`config.mk`:
```
export PLATFORM = asap7
export DESIGN_NAME = iic_write8
export DESIGN_NICKNAME = d
export VERILOG_FILES = /design/src/rtl/iic_write8.sv
export SDC_FILE = /design/constraint.sdc
export NUM_CORES = 1
export LEC_CHECK = 0
export ABC_AREA = 1
export BUFFER_PORTS_ARGS = -buffer_cell BUFx2_ASAP7_75t_R
export CAP_MARGIN = 25
export CORE_MARGIN = 1.5
export CORE_UTILIZATION = 61
export CORNER = BC
export DETAILED_ROUTE_END_ITERATION = 7
export PLACE_DENSITY = 0.86
export SYNTH_ARGS = -nofsm -noshare
export SYNTH_HDL_FRONTEND = slang
export SYNTH_SLANG_ARGS = --single-unit
```
`constraint.sdc`:
```
# times in ps, capacitances in fF
create_clock -name clk -period 440 [get_ports clk]
set_input_delay 66 -clock clk [delete_from_list [all_inputs] [get_ports clk]]
set_output_delay 66 -clock clk [all_outputs]
set_load 0.5 [all_outputs]
```
`src/rtl/iic_write8.sv`:
```
// iic_write8: shifts one byte out on SDA, MSB first, then samples the
// slave's ACK bit. SCL timing comes from an external divider through the
// scl_lc (centre of the low phase) and scl_hc (centre of the high phase)
// strobes. START/STOP conditions are generated elsewhere.
module iic_write8 (
    input  logic       clk,
    input  logic       rst,
    input  logic       start,
    input  logic [7:0] data_in,
    input  logic       scl_lc,
    input  logic       scl_hc,
    input  logic       scl,
    input  logic       sda,
    output logic       sda_out,
    output logic       sdalink,
    output logic       busy,
    output logic       done,
    output logic       ack_ok
);

    localparam logic [1:0] ST_IDLE = 2'd0;
    localparam logic [1:0] ST_TX   = 2'd1;
    localparam logic [1:0] ST_ACK  = 2'd2;
    localparam logic [1:0] ST_FIN  = 2'd3;

    logic [1:0] state_reg;
    logic [7:0] shreg_reg;
    logic [2:0] bcnt_reg;
    logic       bit_valid_reg;
    logic       sda_out_reg;
    logic       sdalink_reg;
    logic       ack_ok_reg;

    // A strobe only counts when the SCL level agrees with it; this also
    // resolves the case where both strobes arrive in the same cycle.
    logic lc_ok;
    logic hc_ok;
    assign lc_ok = scl_lc & ~scl;
    assign hc_ok = scl_hc & scl;

    // Byte transmit state machine: present a bit in each low phase, count it
    // in the following high phase, then release SDA and sample the ACK.
    always_ff @(posedge clk) begin
        if (rst) begin
            state_reg     <= ST_IDLE;
            shreg_reg     <= 8'h00;
            bcnt_reg      <= 3'd7;
            bit_valid_reg <= 1'b0;
            sda_out_reg   <= 1'b1;
            sdalink_reg   <= 1'b0;
            ack_ok_reg    <= 1'b0;
        end else begin
            case (state_reg)
                ST_IDLE: begin
                    sdalink_reg <= 1'b0;
                    if (start) begin
                        shreg_reg     <= data_in;
                        bcnt_reg      <= 3'd7;
                        bit_valid_reg <= 1'b0;
                        state_reg     <= ST_TX;
                    end
                end
                ST_TX: begin
                    if (lc_ok) begin
                        sdalink_reg   <= 1'b1;
                        sda_out_reg   <= shreg_reg[bcnt_reg];
                        bit_valid_reg <= 1'b1;
                    end else if (hc_ok && bit_valid_reg) begin
                        // A high-phase strobe before the bit was presented
                        // is not counted (bit_valid_reg gates it).
                        bit_valid_reg <= 1'b0;
                        if (bcnt_reg == 3'd0) begin
                            state_reg <= ST_ACK;
                        end else begin
                            bcnt_reg <= bcnt_reg - 3'd1;
                        end
                    end
                end
                ST_ACK: begin
                    if (lc_ok) begin
                        // Release SDA for the slave; park sda_out at its idle
                        // level here so it only ever moves during SCL low.
                        sdalink_reg   <= 1'b0;
                        sda_out_reg   <= 1'b1;
                        bit_valid_reg <= 1'b1;
                    end else if (hc_ok && bit_valid_reg) begin
                        ack_ok_reg    <= ~sda;
                        bit_valid_reg <= 1'b0;
                        state_reg     <= ST_FIN;
                    end
                end
                default: begin
                    // ST_FIN: one-cycle done; a start here is ignored.
                    sdalink_reg <= 1'b0;
                    state_reg   <= ST_IDLE;
                end
            endcase
        end
    end

    assign sda_out = sda_out_reg;
    assign sdalink = sdalink_reg;
    assign ack_ok  = ack_ok_reg;
    assign busy    = (state_reg != ST_IDLE);
    assign done    = (state_reg == ST_FIN);

endmodule

```
`asap7_excerpts/config.mk`:
```
# Excerpt of asap7/config.mk
# A value set with ?= is a default, which the design's own settings replace.
export DONT_USE_CELLS          = *x1p*_ASAP7* *xp*_ASAP7*
export DONT_USE_CELLS          += SDF* ICG*
export MIN_ROUTING_LAYER       ?= M2
export MIN_CLK_ROUTING_LAYER   ?= M4
export MAX_ROUTING_LAYER       ?= M7
```
`asap7_excerpts/tech.lef`:
```
# Excerpt of asap7/lef/asap7_tech_1x_201209.lef
LAYER M2
  TYPE ROUTING ;
  DIRECTION HORIZONTAL ;
  WIDTH 0.018 ;
  PITCH 0.045 0.036 ;
END M2
LAYER M3
  TYPE ROUTING ;
  DIRECTION VERTICAL ;
  PITCH 0.036 ;
  WIDTH 0.018 ;
END M3
LAYER M4
  TYPE ROUTING ;
  DIRECTION HORIZONTAL ;
  PITCH 0.048 ;
  WIDTH 0.024 ;
END M4
LAYER M5
  TYPE ROUTING ;
  DIRECTION VERTICAL ;
  PITCH 0.048 ;
  WIDTH 0.024 ;
END M5
LAYER M6
  TYPE ROUTING ;
  DIRECTION HORIZONTAL ;
  PITCH 0.064 ;
  WIDTH 0.032 ;
END M6
LAYER M7
  TYPE ROUTING ;
  DIRECTION VERTICAL ;
  PITCH 0.064 ;
  WIDTH 0.032 ;
  TYPE ROUTING ;
  DIRECTION VERTICAL ;
END M7
# Excerpt of asap7/lef/asap7sc7p5t_28_R_1x_220121a.lef
SITE asap7sc7p5t
  CLASS CORE ;
  SIZE 0.054 BY 0.270 ;
END asap7sc7p5t
```
`asap7_excerpts/setRC.tcl`:
```
# Excerpt of asap7/setRC.tcl
# Resistance in kohm and capacitance in fF, per um of wire. Final timing uses extracted values instead.
set_layer_rc -layer M2 -resistance 4.62311E-02 -capacitance 1.84542E-01
set_layer_rc -layer M3 -resistance 3.63251E-02 -capacitance 1.53955E-01
set_layer_rc -layer M4 -resistance 2.03083E-02 -capacitance 1.89434E-01
set_layer_rc -layer M5 -resistance 1.93005E-02 -capacitance 1.71593E-01
set_layer_rc -layer M6 -resistance 1.18619E-02 -capacitance 1.76146E-01
set_layer_rc -layer M7 -resistance 1.25311E-02 -capacitance 1.47030E-01
set_wire_rc -signal -resistance 3.23151E-02 -capacitance 1.73323E-01
set_wire_rc -clock -resistance 5.13971E-02 -capacitance 1.44549E-01
```
`asap7_excerpts/cells.lib`:
```
/* Excerpt of the cell library that the flow read, with its values unchanged. Cells: for some kinds
   of gate, the type with the most total area after synthesis of the first run. Some cells of the
   worst setup path after layout of the first run are included. Delay tables are given for some arcs
   of that path. Units and nominal conditions, the same in each file, are given once. Other cells,
   attributes and tables are omitted. */
/* asap7/lib/NLDM/asap7sc7p5t_INVBUF_RVT_FF_nldm_220122.lib.gz */
library (asap7sc7p5t_INVBUF_RVT_FF_nldm_211120) {
  delay_model : table_lookup;
  capacitive_load_unit (1,ff);
  leakage_power_unit : "1pW";
  time_unit : "1ps";
  voltage_unit : "1V";
  input_threshold_pct_fall : 50;
  input_threshold_pct_rise : 50;
  nom_temperature : 0;
  nom_voltage : 0.77;
  output_threshold_pct_fall : 50;
  output_threshold_pct_rise : 50;
  slew_lower_threshold_pct_fall : 10;
  slew_lower_threshold_pct_rise : 10;
  slew_upper_threshold_pct_fall : 90;
  slew_upper_threshold_pct_rise : 90;
  operating_conditions (PVT_0P77V_0C) {
    process : 1;
    temperature : 0;
    voltage : 0.77;
  }
  lu_table_template (delay_template_7x7_x1) {
    variable_1 : input_net_transition;
    variable_2 : total_output_net_capacitance;
  }
  cell (BUFx2_ASAP7_75t_R) {
    area : 0.0729;
    pin (Y) {
      direction : output;
      function : "A";
      max_capacitance : 92.16;
      timing () {
        related_pin : "A";
        timing_sense : positive_unate;
        timing_type : combinational;
        cell_fall (delay_template_7x7_x1) {
          index_1 ("5, 10, 20, 40, 80, 160, 320");
          index_2 ("1.44, 2.88, 5.76, 11.52, 23.04, 46.08, 92.16");
          values ( \
            "13.3951, 15.6055, 19.421, 26.363, 39.8217, 66.6058, 120.096", \
            "15.033, 17.2451, 21.0313, 27.9712, 41.4448, 68.2199, 121.71", \
            "18.1586, 20.3794, 24.1683, 31.066, 44.5322, 71.325, 124.821", \
            "22.9131, 25.2633, 29.1814, 36.1697, 49.6531, 76.4239, 129.922", \
            "29.5341, 32.0679, 36.0939, 43.2757, 56.7233, 83.4518, 136.725", \
            "38.7051, 41.5085, 45.8997, 53.2235, 66.7106, 93.3994, 146.873", \
            "51.8613, 55.0698, 59.9474, 67.7138, 81.4166, 108.192, 161.789" \
          );
        }
      }
    }
    pin (A) {
      direction : input;
      capacitance : 0.577042;
    }
  }
}
/* asap7/lib/NLDM/asap7sc7p5t_OA_RVT_FF_nldm_211120.lib.gz */
library (asap7sc7p5t_OA_RVT_FF_nldm_211120) {
  cell (OAI21x1_ASAP7_75t_R) {
    area : 0.11664;
    leakage_power () {
      value : 91.5746;
    }
    pin (Y) {
      direction : output;
      function : "(!A1 * !A2) + (!B)";
      max_capacitance : 46.08;
    }
    pin (A1) {
      direction : input;
      capacitance : 1.23921;
    }
    pin (A2) {
      direction : input;
      capacitance : 1.07892;
    }
    pin (B) {
      direction : input;
      capacitance : 1.37889;
    }
  }
}
/* asap7/lib/NLDM/asap7sc7p5t_SIMPLE_RVT_FF_nldm_211120.lib.gz */
library (asap7sc7p5t_SIMPLE_RVT_FF_nldm_250407) {
  lu_table_template (delay_template_7x7) {
    variable_1 : input_net_transition;
    variable_2 : total_output_net_capacitance;
  }
  cell (NOR2x1_ASAP7_75t_R) {
    area : 0.08748;
    cell_leakage_power : 45.8729;
    leakage_power () {
      value : 45.8729;
    }
    pin (Y) {
      direction : output;
      function : "(!A * !B)";
      max_capacitance : 46.08;
      timing () {
        related_pin : "A";
        timing_sense : negative_unate;
        timing_type : combinational;
        cell_fall (delay_template_7x7) {
          index_1 ("5, 10, 20, 40, 80, 160, 320");
          index_2 ("0.72, 1.44, 2.88, 5.76, 11.52, 23.04, 46.08");
          values ( \
            "6.96654, 8.75091, 12.1944, 18.948, 32.341, 59.0431, 112.399", \
            "8.47459, 10.2766, 13.7406, 20.5226, 33.9263, 60.629, 113.963", \
            "10.7685, 13.0528, 16.8839, 23.7075, 37.1277, 63.8568, 117.242", \
            "13.8616, 16.8677, 21.8466, 29.9675, 43.6113, 70.3589, 123.718", \
            "18.0619, 21.9238, 28.4973, 39.1519, 55.9191, 83.3349, 136.721", \
            "23.8376, 28.8276, 37.3514, 51.4132, 73.4674, 107.691, 162.808", \
            "31.9482, 38.4618, 49.5851, 67.7862, 96.8577, 141.957, 211.3" \
          );
        }
      }
    }
    pin (A) {
      direction : input;
      capacitance : 1.08944;
    }
    pin (B) {
      direction : input;
      capacitance : 1.10419;
    }
  }
}
/* asap7/lib/NLDM/asap7sc7p5t_SEQ_RVT_FF_nldm_220123.lib */
library (asap7sc7p5t_SEQ_RVT_FF_nldm_220123) {
  lu_table_template (delay_template_7x7) {
    variable_1 : input_net_transition;
    variable_2 : total_output_net_capacitance;
  }
  cell (DFFHQNx1_ASAP7_75t_R) {
    area : 0.2916;
    leakage_power () {
      value : 150.698;
    }
    pin (QN) {
      direction : output;
      function : "IQN";
      max_capacitance : 46.08;
      timing () {
        related_pin : "CLK";
        timing_sense : non_unate;
        timing_type : rising_edge;
        cell_rise (delay_template_7x7) {
          index_1 ("5, 10, 20, 40, 80, 160, 320");
          index_2 ("0.72, 1.44, 2.88, 5.76, 11.52, 23.04, 46.08");
          values ( \
            "33.7549, 37.0862, 42.5329, 51.6495, 67.6078, 98.0141, 158.312", \
            "35.3278, 38.6193, 44.0722, 53.2093, 69.1807, 99.5755, 159.863", \
            "37.8917, 41.225, 46.6707, 55.7888, 71.7458, 102.15, 162.447", \
            "41.5975, 44.9369, 50.3807, 59.4977, 75.4545, 105.863, 166.15", \
            "46.4214, 49.7606, 55.2055, 64.3239, 80.2705, 110.691, 170.977", \
            "52.6827, 56.0193, 61.4665, 70.5944, 86.5556, 116.977, 177.287", \
            "60.1412, 63.481, 68.9239, 78.0464, 94.0076, 124.42, 184.711" \
          );
        }
      }
    }
    pin (CLK) {
      direction : input;
      capacitance : 0.52201;
    }
    pin (D) {
      direction : input;
      capacitance : 0.62135;
    }
    ff (IQN,IQNN) {
      clocked_on : "CLK";
      next_state : "!D";
    }
  }
}
```
* The excerpt's cells in the synthesized netlist of the first run
** Instances and area
- DFFHQNx1 :: count 17, total area 4.957 µm²
- NOR2x1 :: count 26, total area 2.274 µm²
- OAI21x1 :: count 13, total area 1.516 µm²
- BUFx2 :: count 3, total area 0.219 µm²
- other types (18) :: count 74, total area 7.611 µm²
- all cells :: count 133, total area 16.577 µm²

* Cell delays on the worst setup path of the routed design of the first run
With extracted wires. A load is pins plus wire; the timer also models wire resistance, so a delay can differ from the table's value at that load.
** Launch
- Kind :: register to output
- Launch clock arrival :: 33.0 ps
** Arcs
- DFFHQNx1 :: pins CLK->QN, transitions rise->rise, wire delay to the input 0.0 ps, input transition 22.8 ps, fanout 7, load capacitance 11.61 fF, cell delay 71.8 ps
- NOR2x1 :: pins A->Y, transitions rise->fall, wire delay to the input 1.9 ps, input transition 77.9 ps, fanout 2, load capacitance 1.95 fF, cell delay 23.8 ps
- BUFx2 :: pins A->Y, transitions fall->fall, wire delay to the input 0.3 ps, input transition 27.6 ps, fanout 1, load capacitance 0.72 fF, cell delay 18.8 ps
** At the end point
- Arrival :: 149.7 ps
- Data required time :: 374.0 ps
- Path slack :: 224.3 ps

==> results.yml, run 1 <==
run_status:
  run_status: "completed"
floorplan:
  initial_utilization: 0.658
  die-height_um: 8.21
  num_io_pins: 20
  fp.coreArea_um2: 25.2
  dieWidth_um: 8.21
  floorplan.die_area_um2: 67.5
  placementRows: 18
detailed_routing:
  detail_route.wl_per_cell_um: 1.49
  drt_iter0_markers: 5
  drt_pass1_iterations: 2
  finalWirelength_um: 276
  remaining_drc_errors: 0
  detail-route-antenna-nets: 0
  vias: 1081
  via_per_inst: 5.84
synth:
  most_frequent_cell_after_synthesis: "NOR2x1"
  syn_inst: 133
  synthesis.nets: 148
  synth_commonest_cells: "NOR2x1, DFFHQNx1, INVx1"
  synthDominantAreaCellType: "DFFHQNx1"
  postSynthAreaPerCell_um2: 0.125
  yosys.area.top_type_share: 0.299
  synthArstFlopShare: 0
  synth_area_um2: 16.6
  synthDistinctLibCells: 22
  synth.yosys.seq_area_share: 0.299
  flip_flop_and_latch_count_after_synthesis: 17
  yosysWarningCount: 1
  synth-main-ff-cell: "DFFHQNx1"
  synth_top_cells_by_area: "DFFHQNx1, NOR2x1, OAI21x1"
power_and_ir_drop:
  powerDensity_mw_per_mm2: 10100
  vdd.ir_drop.worst_v: 0.00387
  p_leak_nw: 11.2
  totalPowerFinal_uw: 187
grt:
  grt_first_pass_wirelength_um: 455
  number_of_global_route_vias_before_repair: 1074
  grt_overflow: 0
  grtUsageTotal: 0.0526
  grt_max_degree: 18
place:
  placed_area_um2: 18.2
  placement.io_buffers: 19
  placement.setup.worst_slack_ps: 251
  replace_congestion: 0.512
  dp.cells: 181
  hpwl_um: 224
critical_path:
  slowest_stage: "DFFHQNx1"
  timing.critical_path.required_ps: 374
  critPathKind: "flop to output pin"
  path_max_fanout: 7
  crit_path_end_kind: "output pin"
  timing.critical_path.from_type: "flop"
  max_stage_delay_on_crit_path_ps: 72
  worst_ep_arrival_time_ps: 150
  worstPathCellList: "NOR2x1 > BUFx2"
cells_and_area:
  finish.cell_count_without_fillers: 185
  filler_cell_count: 147
  antenna-diode-count: 0
  largest_register_ffs: 8
  fin_nets: 165
  final_core_utilization: 0.738
  finish.instance_area_um2: 18.6
  synthToLayoutAreaGrowth_pct: 12.2
  post_route_cells_drive_above_1_share: 0.282
clock_network:
  clock_sink_count: 17
  post_cts_resize_count: 0
  tritoncts: "built"
  clk_root_buffer_cell: "BUFx2"
  clk_transition_reported_paths_ps: 23
  clock_latency_of_the_later_clocked_register_in_the_worst_skew_pair_ps: 33
  postCtsSetupRepairBufs: 0
  clockBufferDepth: 2
  ctsHtreeMaxLevel: 1
  cts_hold_repair.buffers: 0
  tritoncts.num_buffers: 3
timing:
  finalCriticalPeriod_ps: 216
  unrepaired_setup_endpoints_after_global_routing: "no"
  setup_viol_count_final: 0
  fin_crit_sh: 0.490
  hold_viol_final: 0
  layout_setup_ws_ps: 224
  finClkSkew_ps: 2.00
  maxClockFrequency_ghz: 4.64
  hold_ws_ps: 42.3
  max_slew_margin: 0.691
  final_max_slew_viol_count: 0
  fin_tns_setup_ps: 0
  transition_time_of_the_tightest_slew_check_pin_ps: 99.0
flow_run:
  drv_cap: 0
hold_path:
  min-delay-path-class: "input pin to flop"
## worst max-delay path, delay by kind of cell, from the launching register on
family                 cells  cell delay, ps
buffers and inverters      1              19
flip-flops                 1              72
AND/OR/NAND/NOR            1              24
## routing by layer
| metal | global-route usage | wire, µm | up-vias |
|---|---|---|---|
| M7 | 0 | 0 | - |
| M6 | 0 | 0 | 0 |
| M5 | 0.0289 | 17 | 0 |
| M4 | 0.0212 | 21 | 18 |
| M3 | 0.104 | 137 | 46 |
| M2 | 0.104 | 99 | 568 |
| M1 | - | - | 449 |
## kinds of logic (layout without fill, tap and decap cells)
| logic type | count (synthesis) | after routing | synth area share |
|---|---|---|---|
| simple gates | 56 | 56 | 0.361 |
| compound gates | 34 | 34 | 0.220 |
| buf+inv | 24 | 40 | 0.100 |
| flops | 17 | 17 | 0.299 |
| xor+xnor | 2 | 2 | 0.0193 |
## worst paths after layout
kind         slack, ps  cells past startpoint                       from                    endpoint
max                224                      2  state_reg[1]$_SDFFE_PP0P_                        done
min reg2reg         43                      1   bcnt_reg[2]$_SDFFE_PP1P_    bcnt_reg[2]$_SDFFE_PP1P_
max reg2reg        257                      6  state_reg[1]$_SDFFE_PP0P_    bcnt_reg[1]$_SDFFE_PP1P_
min                 42                      2                        rst  bit_valid_reg$_SDFFE_PP0P_
## power by group
part	switching [mW]	leakage (nW)	internal, mW	total, mW
registers	0.0111	2.64	0.0666	0.0777
clock network	0.0198	0.359	0.0246	0.0444
logic	0.0371	8.15	0.0280	0.0651
## area by class of cell
class / count / area (µm²) / share of cell area
multi-input cells: 92 / 9.96 / 0.535
clock buffers: 4 / 0.452 / 0.0243
repair buffers: 19 / 1.39 / 0.0745
flip-flops and latches: 17 / 4.96 / 0.266
well taps: 36 / 1.05 / 0.0564
inverters: 17 / 0.802 / 0.0431
## layout by cell type, fill, tap and decap left out, drive strengths merged
cell / Yosys / layout
NOR2: 28 / 28
BUF: 7 / 23
DFFHQN: 17 / 17
INV: 17 / 17
OAI21: 13 / 13
NAND2: 13 / 13
AO21: 9 / 9
AOI21: 7 / 7
AND2: 7 / 7
NAND3: 6 / 6
OA21: 4 / 4
XOR2: 2 / 2
AND3: 1 / 1
OA211: 1 / 1
NOR3: 1 / 1
Note: power is estimated with default switching activity, not from simulation.
==> run 2, diff against run 1 <==
--- a/config.mk
+++ b/config.mk
@@ -9,10 +9,10 @@
 export BUFFER_PORTS_ARGS = -buffer_cell BUFx2_ASAP7_75t_R
 export CAP_MARGIN = 25
 export CORE_MARGIN = 1.5
-export CORE_UTILIZATION = 61
+export CORE_UTILIZATION = 56
 export CORNER = BC
 export DETAILED_ROUTE_END_ITERATION = 7
-export PLACE_DENSITY = 0.86
+export PLACE_DENSITY = 0.8
 export SYNTH_ARGS = -nofsm -noshare
 export SYNTH_HDL_FRONTEND = slang
 export SYNTH_SLANG_ARGS = --single-unit
==> constraint.sdc (replaced) <==
# times in ps, capacitances in fF
create_clock -name clk -period 210 [get_ports clk]
set_input_delay 31.5 -clock clk [delete_from_list [all_inputs] [get_ports clk]]
set_output_delay 31.5 -clock clk [all_outputs]
set_load 0.5 [all_outputs]
==> results.yml, run 2 (synthesized netlist as in run 1, its figures left out) <==
timing:
  final_max_slew_viol_count: 0
  fin_tns_setup_ps: 0
  max_slew_margin: 0.684
  setup_viol_count_final: 0
  finClkSkew_ps: 2.67
  fin_crit_sh: 0.865
  unrepaired_setup_endpoints_after_global_routing: "no"
  layout_setup_ws_ps: 28.4
  transition_time_of_the_tightest_slew_check_pin_ps: 101
  finalCriticalPeriod_ps: 182
  hold_viol_final: 0
  maxClockFrequency_ghz: 5.51
critical_path:
  path_max_fanout: 7
  r2r_slack_ps: 28
  r2r.worst_path.cells: 6
  timing.critical_path.required_ps: 233
  worst_ep_arrival_time_ps: 205
  critical_path.endpoint: "bcnt_reg[1]$_SDFFE_PP1P_"
  critPathLaunch: "state_reg[1]$_SDFFE_PP0P_"
  timing.critical_path.from_type: "flop"
  critPathKind: "flop to flop"
  crit_path_end_kind: "flop"
  crit-reg2reg-launch: "state_reg[1]$_SDFFE_PP0P_"
  regToRegEndpoint: "bcnt_reg[1]$_SDFFE_PP1P_"
clock_network:
  ctsHtreeMaxLevel: 1
  clock_latency_of_the_later_clocked_register_in_the_worst_skew_pair_ps: 34
  cts_hold_repair.buffers: 0
  clk_transition_reported_paths_ps: 23
  clock_sink_count: 17
  tritoncts.num_buffers: 3
  clockBufferDepth: 2
  clk_root_buffer_cell: "BUFx2"
  post_cts_resize_count: 0
  tritoncts: "built"
  postCtsSetupRepairBufs: 0
power_and_ir_drop:
  clockPowerShare: 0.238
  powerDensity_mw_per_mm2: 21100
  power_switching_uw: 143
  power.sequential.fraction: 0.404
  power.switching_fraction: 0.363
  vdd.ir_drop.worst_v: 0.00958
  combinationalPowerShare: 0.358
  p_leak_nw: 11.2
  power.internal_uw: 251
detailed_routing:
  drt_iter0_markers: 18
  drt_pass1_iterations: 2
  vias: 1079
  remaining_drc_errors: 0
  finalWirelength_um: 272
  via_per_inst: 5.74
  detail-route-antenna-nets: 0
  detail_route.wl_per_cell_um: 1.45
grt:
  grt_max_degree: 18
  grt_first_pass_wirelength_um: 465
  grt_overflow: 0
  number_of_global_route_vias_before_repair: 1134
  grtUsageTotal: 0.0511
cells_and_area:
  layout.cells.most_common: "NOR2x1"
  finish.cell_count_without_fillers: 188
  antenna-diode-count: 0
  layout.cells.most_common_list: "NOR2x1, BUFx2, DFFHQNx1, INVx1, OAI21x1"
  post_route_cells_drive_above_1_share: 0.287
  multi_input_area_um2: 9.96
  final_core_utilization: 0.677
  fin_nets: 166
  filler_cell_count: 153
  finish.instance_area_um2: 18.7
  register_area_um2: 4.96
  largest_register_ffs: 8
  synthToLayoutAreaGrowth_pct: 13.1
place:
  placement.setup.worst_slack_ps: 29.8
  hpwl_um: 223
  placement.io_buffers: 19
  placed_area_um2: 18.3
  dp.cells: 184
  replace_congestion: 0.479
floorplan:
  dieWidth_um: 8.44
  placementRows: 19
  die-height_um: 8.44
  initial_utilization: 0.598
  floorplan.die_area_um2: 71.2
  num_io_pins: 20
  fp.coreArea_um2: 27.7
hold_path:
  start_point_of_the_worst_min_delay_path: "rst"
  min-delay-path-class: "input pin to flop"
run_status:
  run_status: "completed"
flow_run:
  drv_cap: 0
==> run 2: cell types whose count changed in the layout (fill, tap and decap cells not counted) <==
| cell | before | now |
|---|---|---|
| BUFx3 | 0 | 1 |
==> run 2: stage by stage <==
step           hold slack [ps]  power (mW)
5_1_grt                   6.95       0.407
3_5_place_dp              43.0       0.306
2_1_floorplan             40.5       0.297
6_report                  7.87       0.395
3_3_place_gp              42.6       0.304
4_1_cts                   7.39       0.397
==> run 2: final cells by class <==
class	count	share of cell area
multi-input combinational	92	0.531
sequential	17	0.264
timing repair buffer	20	0.0785
tap	38	0.0591
inverter	17	0.0428
clock buffer	4	0.0241
==> run 2: worst min-delay path by stage <==
stage / slack [ps] / cells after the start / to
after floorplan: 40 / 1 / bcnt_reg[2]$_SDFFE_PP1P_
after global placement: 43 / 1 / bcnt_reg[2]$_SDFFE_PP1P_
after detailed placement: 43 / 1 / bcnt_reg[2]$_SDFFE_PP1P_
after CTS: 7 / 2 / bit_valid_reg$_SDFFE_PP0P_
after global routing: 7 / 2 / bit_valid_reg$_SDFFE_PP0P_
final: 8 / 2 / bit_valid_reg$_SDFFE_PP0P_
==> run 2: critical path, cell delays in order, from the launching register on <==
cell      delay [ps]
DFFHQNx1          70
INVx4             12
NOR2x2            14
INVx1             20
OAI21x1           25
OAI21x1           12
NAND3x1           15
==> run 2: metal layers <==
| metal | wire, µm | track usage | vias to the layer above |
|---|---|---|---|
| M1 | - | - | 451 |
| M2 | 98 | 0.0992 | 568 |
| M3 | 136 | 0.105 | 41 |
| M4 | 18 | 0.0189 | 19 |
| M5 | 18 | 0.0270 | 0 |
| M6 | 0 | 0 | 0 |
| M7 | 0 | 0 | - |
==> run 2: power groups by stage <==
stage / clock network [mW] / logic [mW] / registers [mW]
5_1_grt: 0.0984 / 0.148 / 0.161
6_report: 0.0940 / 0.142 / 0.159
3_5_place_dp: 0 / 0.142 / 0.165
3_3_place_gp: 0 / 0.140 / 0.164
4_1_cts: 0.0948 / 0.142 / 0.160
2_1_floorplan: 0 / 0.146 / 0.151
==> run 3, diff against run 2 <==
--- a/config.mk
+++ b/config.mk
@@ -11,8 +11,10 @@
 export CORE_MARGIN = 1.5
 export CORE_UTILIZATION = 56
 export CORNER = BC
+export CTS_BUF_LIST = BUFx16f_ASAP7_75t_R
 export DETAILED_ROUTE_END_ITERATION = 7
 export PLACE_DENSITY = 0.8
+export RECOVER_POWER = 100
 export SYNTH_ARGS = -nofsm -noshare
 export SYNTH_HDL_FRONTEND = slang
 export SYNTH_SLANG_ARGS = --single-unit
==> results.yml, run 3 (synthesized netlist as in run 1, its figures left out) <==
critical_path:
  max_stage_delay_on_crit_path_ps: 62
  crit-reg2reg-launch: "state_reg[1]$_SDFFE_PP0P_"
  r2r.worst_path.cells: 5
  worst_ep_arrival_time_ps: 204
  timing.critical_path.from_type: "flop"
  path_max_fanout: 17
  r2r_slack_ps: 24
  critPathKind: "flop to flop"
  cp_num_buf_inv: 0
  worstPathCellList: "NAND2x1 > NOR2x2 > NOR2x1 > AO21x1 > AND2x4"
  regToRegEndpoint: "shreg_reg[1]$_SDFFE_PP0P_"
  timing.critical_path.required_ps: 228
  cpLargestDelayFamily: "simple AND/OR/NAND/NOR gates"
  crit_path_end_kind: "flop"
  slowest_stage: "DFFHQNx1"
place:
  replace_congestion: 0.479
  placed_area_um2: 18.3
  dp.cells: 184
  placement.setup.worst_slack_ps: 29.8
  hpwl_um: 223
  placement.io_buffers: 19
cells_and_area:
  antenna-diode-count: 0
  filler_cell_count: 146
  layout.cells.most_common_list: "NOR2x1, BUFx2, DFFHQNx1, INVx1"
  layout.cells.most_common: "NOR2x1"
  finish.instance_area_um2: 19.2
  finish.cell_count_without_fillers: 188
  largest_register_ffs: 8
  final_core_utilization: 0.693
  synthToLayoutAreaGrowth_pct: 15.7
  fin_nets: 166
  post_route_cells_drive_above_1_share: 0.267
detailed_routing:
  detail_route.wl_per_cell_um: 1.47
  remaining_drc_errors: 0
  dr_wl_m3_um: 144
  detail-route-antenna-nets: 0
  vias: 1087
  detailroute.wirelength.m4_um: 19
  drt_pass1_iterations: 2
  m2Wirelength_um: 98
  finalWirelength_um: 277
  drt_iter0_markers: 4
  via_per_inst: 5.78
grt:
  grt_max_degree: 18
  grt_first_pass_wirelength_um: 479
  number_of_global_route_vias_before_repair: 1147
  grt_overflow: 0
  grtUsageTotal: 0.0524
floorplan:
  die-height_um: 8.44
  floorplan.die_area_um2: 71.2
  num_io_pins: 20
  initial_utilization: 0.598
  placementRows: 19
  dieWidth_um: 8.44
  fp.coreArea_um2: 27.7
timing:
  finalCriticalPeriod_ps: 186
  hold_viol_final: 0
  layout_setup_ws_ps: 24.3
  fin_tns_setup_ps: 0
  max_slew_margin: 0.686
  final_max_slew_viol_count: 0
  hold_ws_ps: 16.7
  unrepaired_setup_endpoints_after_global_routing: "no"
  maxClockFrequency_ghz: 5.38
  finClkSkew_ps: 1.15
  fin_crit_sh: 0.885
  transition_time_of_the_tightest_slew_check_pin_ps: 101
  setup_viol_count_final: 0
clock_network:
  clock_latency_of_the_later_clocked_register_in_the_worst_skew_pair_ps: 28
  cts_hold_repair.buffers: 0
  clk_root_buffer_cell: "BUFx16f"
  clockBufferDepth: 2
  clock_sink_count: 17
  clk_transition_reported_paths_ps: 8
  post_cts_resize_count: 0
  ctsHtreeMaxLevel: 1
  tritoncts: "built"
  tritoncts.num_buffers: 3
  postCtsSetupRepairBufs: 0
power_and_ir_drop:
  power.sequential.fraction: 0.331
  totalPowerFinal_uw: 486
  clockPowerShare: 0.381
  powerDensity_mw_per_mm2: 25300
  power.internal_uw: 333
  power.switching_fraction: 0.315
  vdd.ir_drop.worst_v: 0.0120
  combinationalPowerShare: 0.289
  p_leak_nw: 11.8
  power_switching_uw: 153
hold_path:
  start_point_of_the_worst_min_delay_path: "rst"
  worstHoldPathCells: 2
  min-delay-path-class: "input pin to flop"
  holdPathEnd: "bit_valid_reg$_SDFFE_PP0P_"
run_status:
  run_status: "completed"
flow_run:
  drv_cap: 0
==> run 3: area by class of cell <==
class	count	area [µm²]	share of cell area
timing repair buffer	20	1.47	0.0767
inverter	17	0.787	0.0410
clock buffer	3	0.962	0.0502
tap	38	1.11	0.0578
multi-input combinational	92	9.84	0.513
sequential	17	4.96	0.258
clock inverter	1	0.0583	0.00304
==> run 3: layer usage <==
layer / global-route usage / vias to the layer above / share of wire
M7: 0 / - / 0
M6: 0 / 0 / 0
M5: 0.0216 / 0 / 0.054
M4: 0.0189 / 16 / 0.069
M3: 0.111 / 49 / 0.52
M2: 0.103 / 571 / 0.35
M1: - / 451 / -
==> run 3: worst max path at each step <==
stage / startpoint / end / slack [ps] / depth (start not counted)
floorplan: state_reg[1]$_SDFFE_PP0P_ / bcnt_reg[0]$_SDFFE_PP1P_ / 58 / 8
global placement: state_reg[1]$_SDFFE_PP0P_ / shreg_reg[5]$_SDFFE_PP0P_ / 32 / 5
detailed placement: state_reg[1]$_SDFFE_PP0P_ / shreg_reg[0]$_SDFFE_PP0P_ / 30 / 5
CTS: state_reg[1]$_SDFFE_PP0P_ / bcnt_reg[1]$_SDFFE_PP1P_ / 30 / 6
global route: state_reg[1]$_SDFFE_PP0P_ / shreg_reg[1]$_SDFFE_PP0P_ / 16 / 5
finish: state_reg[1]$_SDFFE_PP0P_ / shreg_reg[1]$_SDFFE_PP0P_ / 24 / 5
==> run 3: power by group through the flow <==
stage | sequential (mW) | combinational [mW] | clock, mW
final | 0.161 | 0.140 | 0.185
after global routing | 0.162 | 0.147 | 0.189
after CTS | 0.162 | 0.142 | 0.186
after detailed placement | 0.165 | 0.142 | 0
after global placement | 0.164 | 0.140 | 0
after floorplan | 0.151 | 0.146 | 0
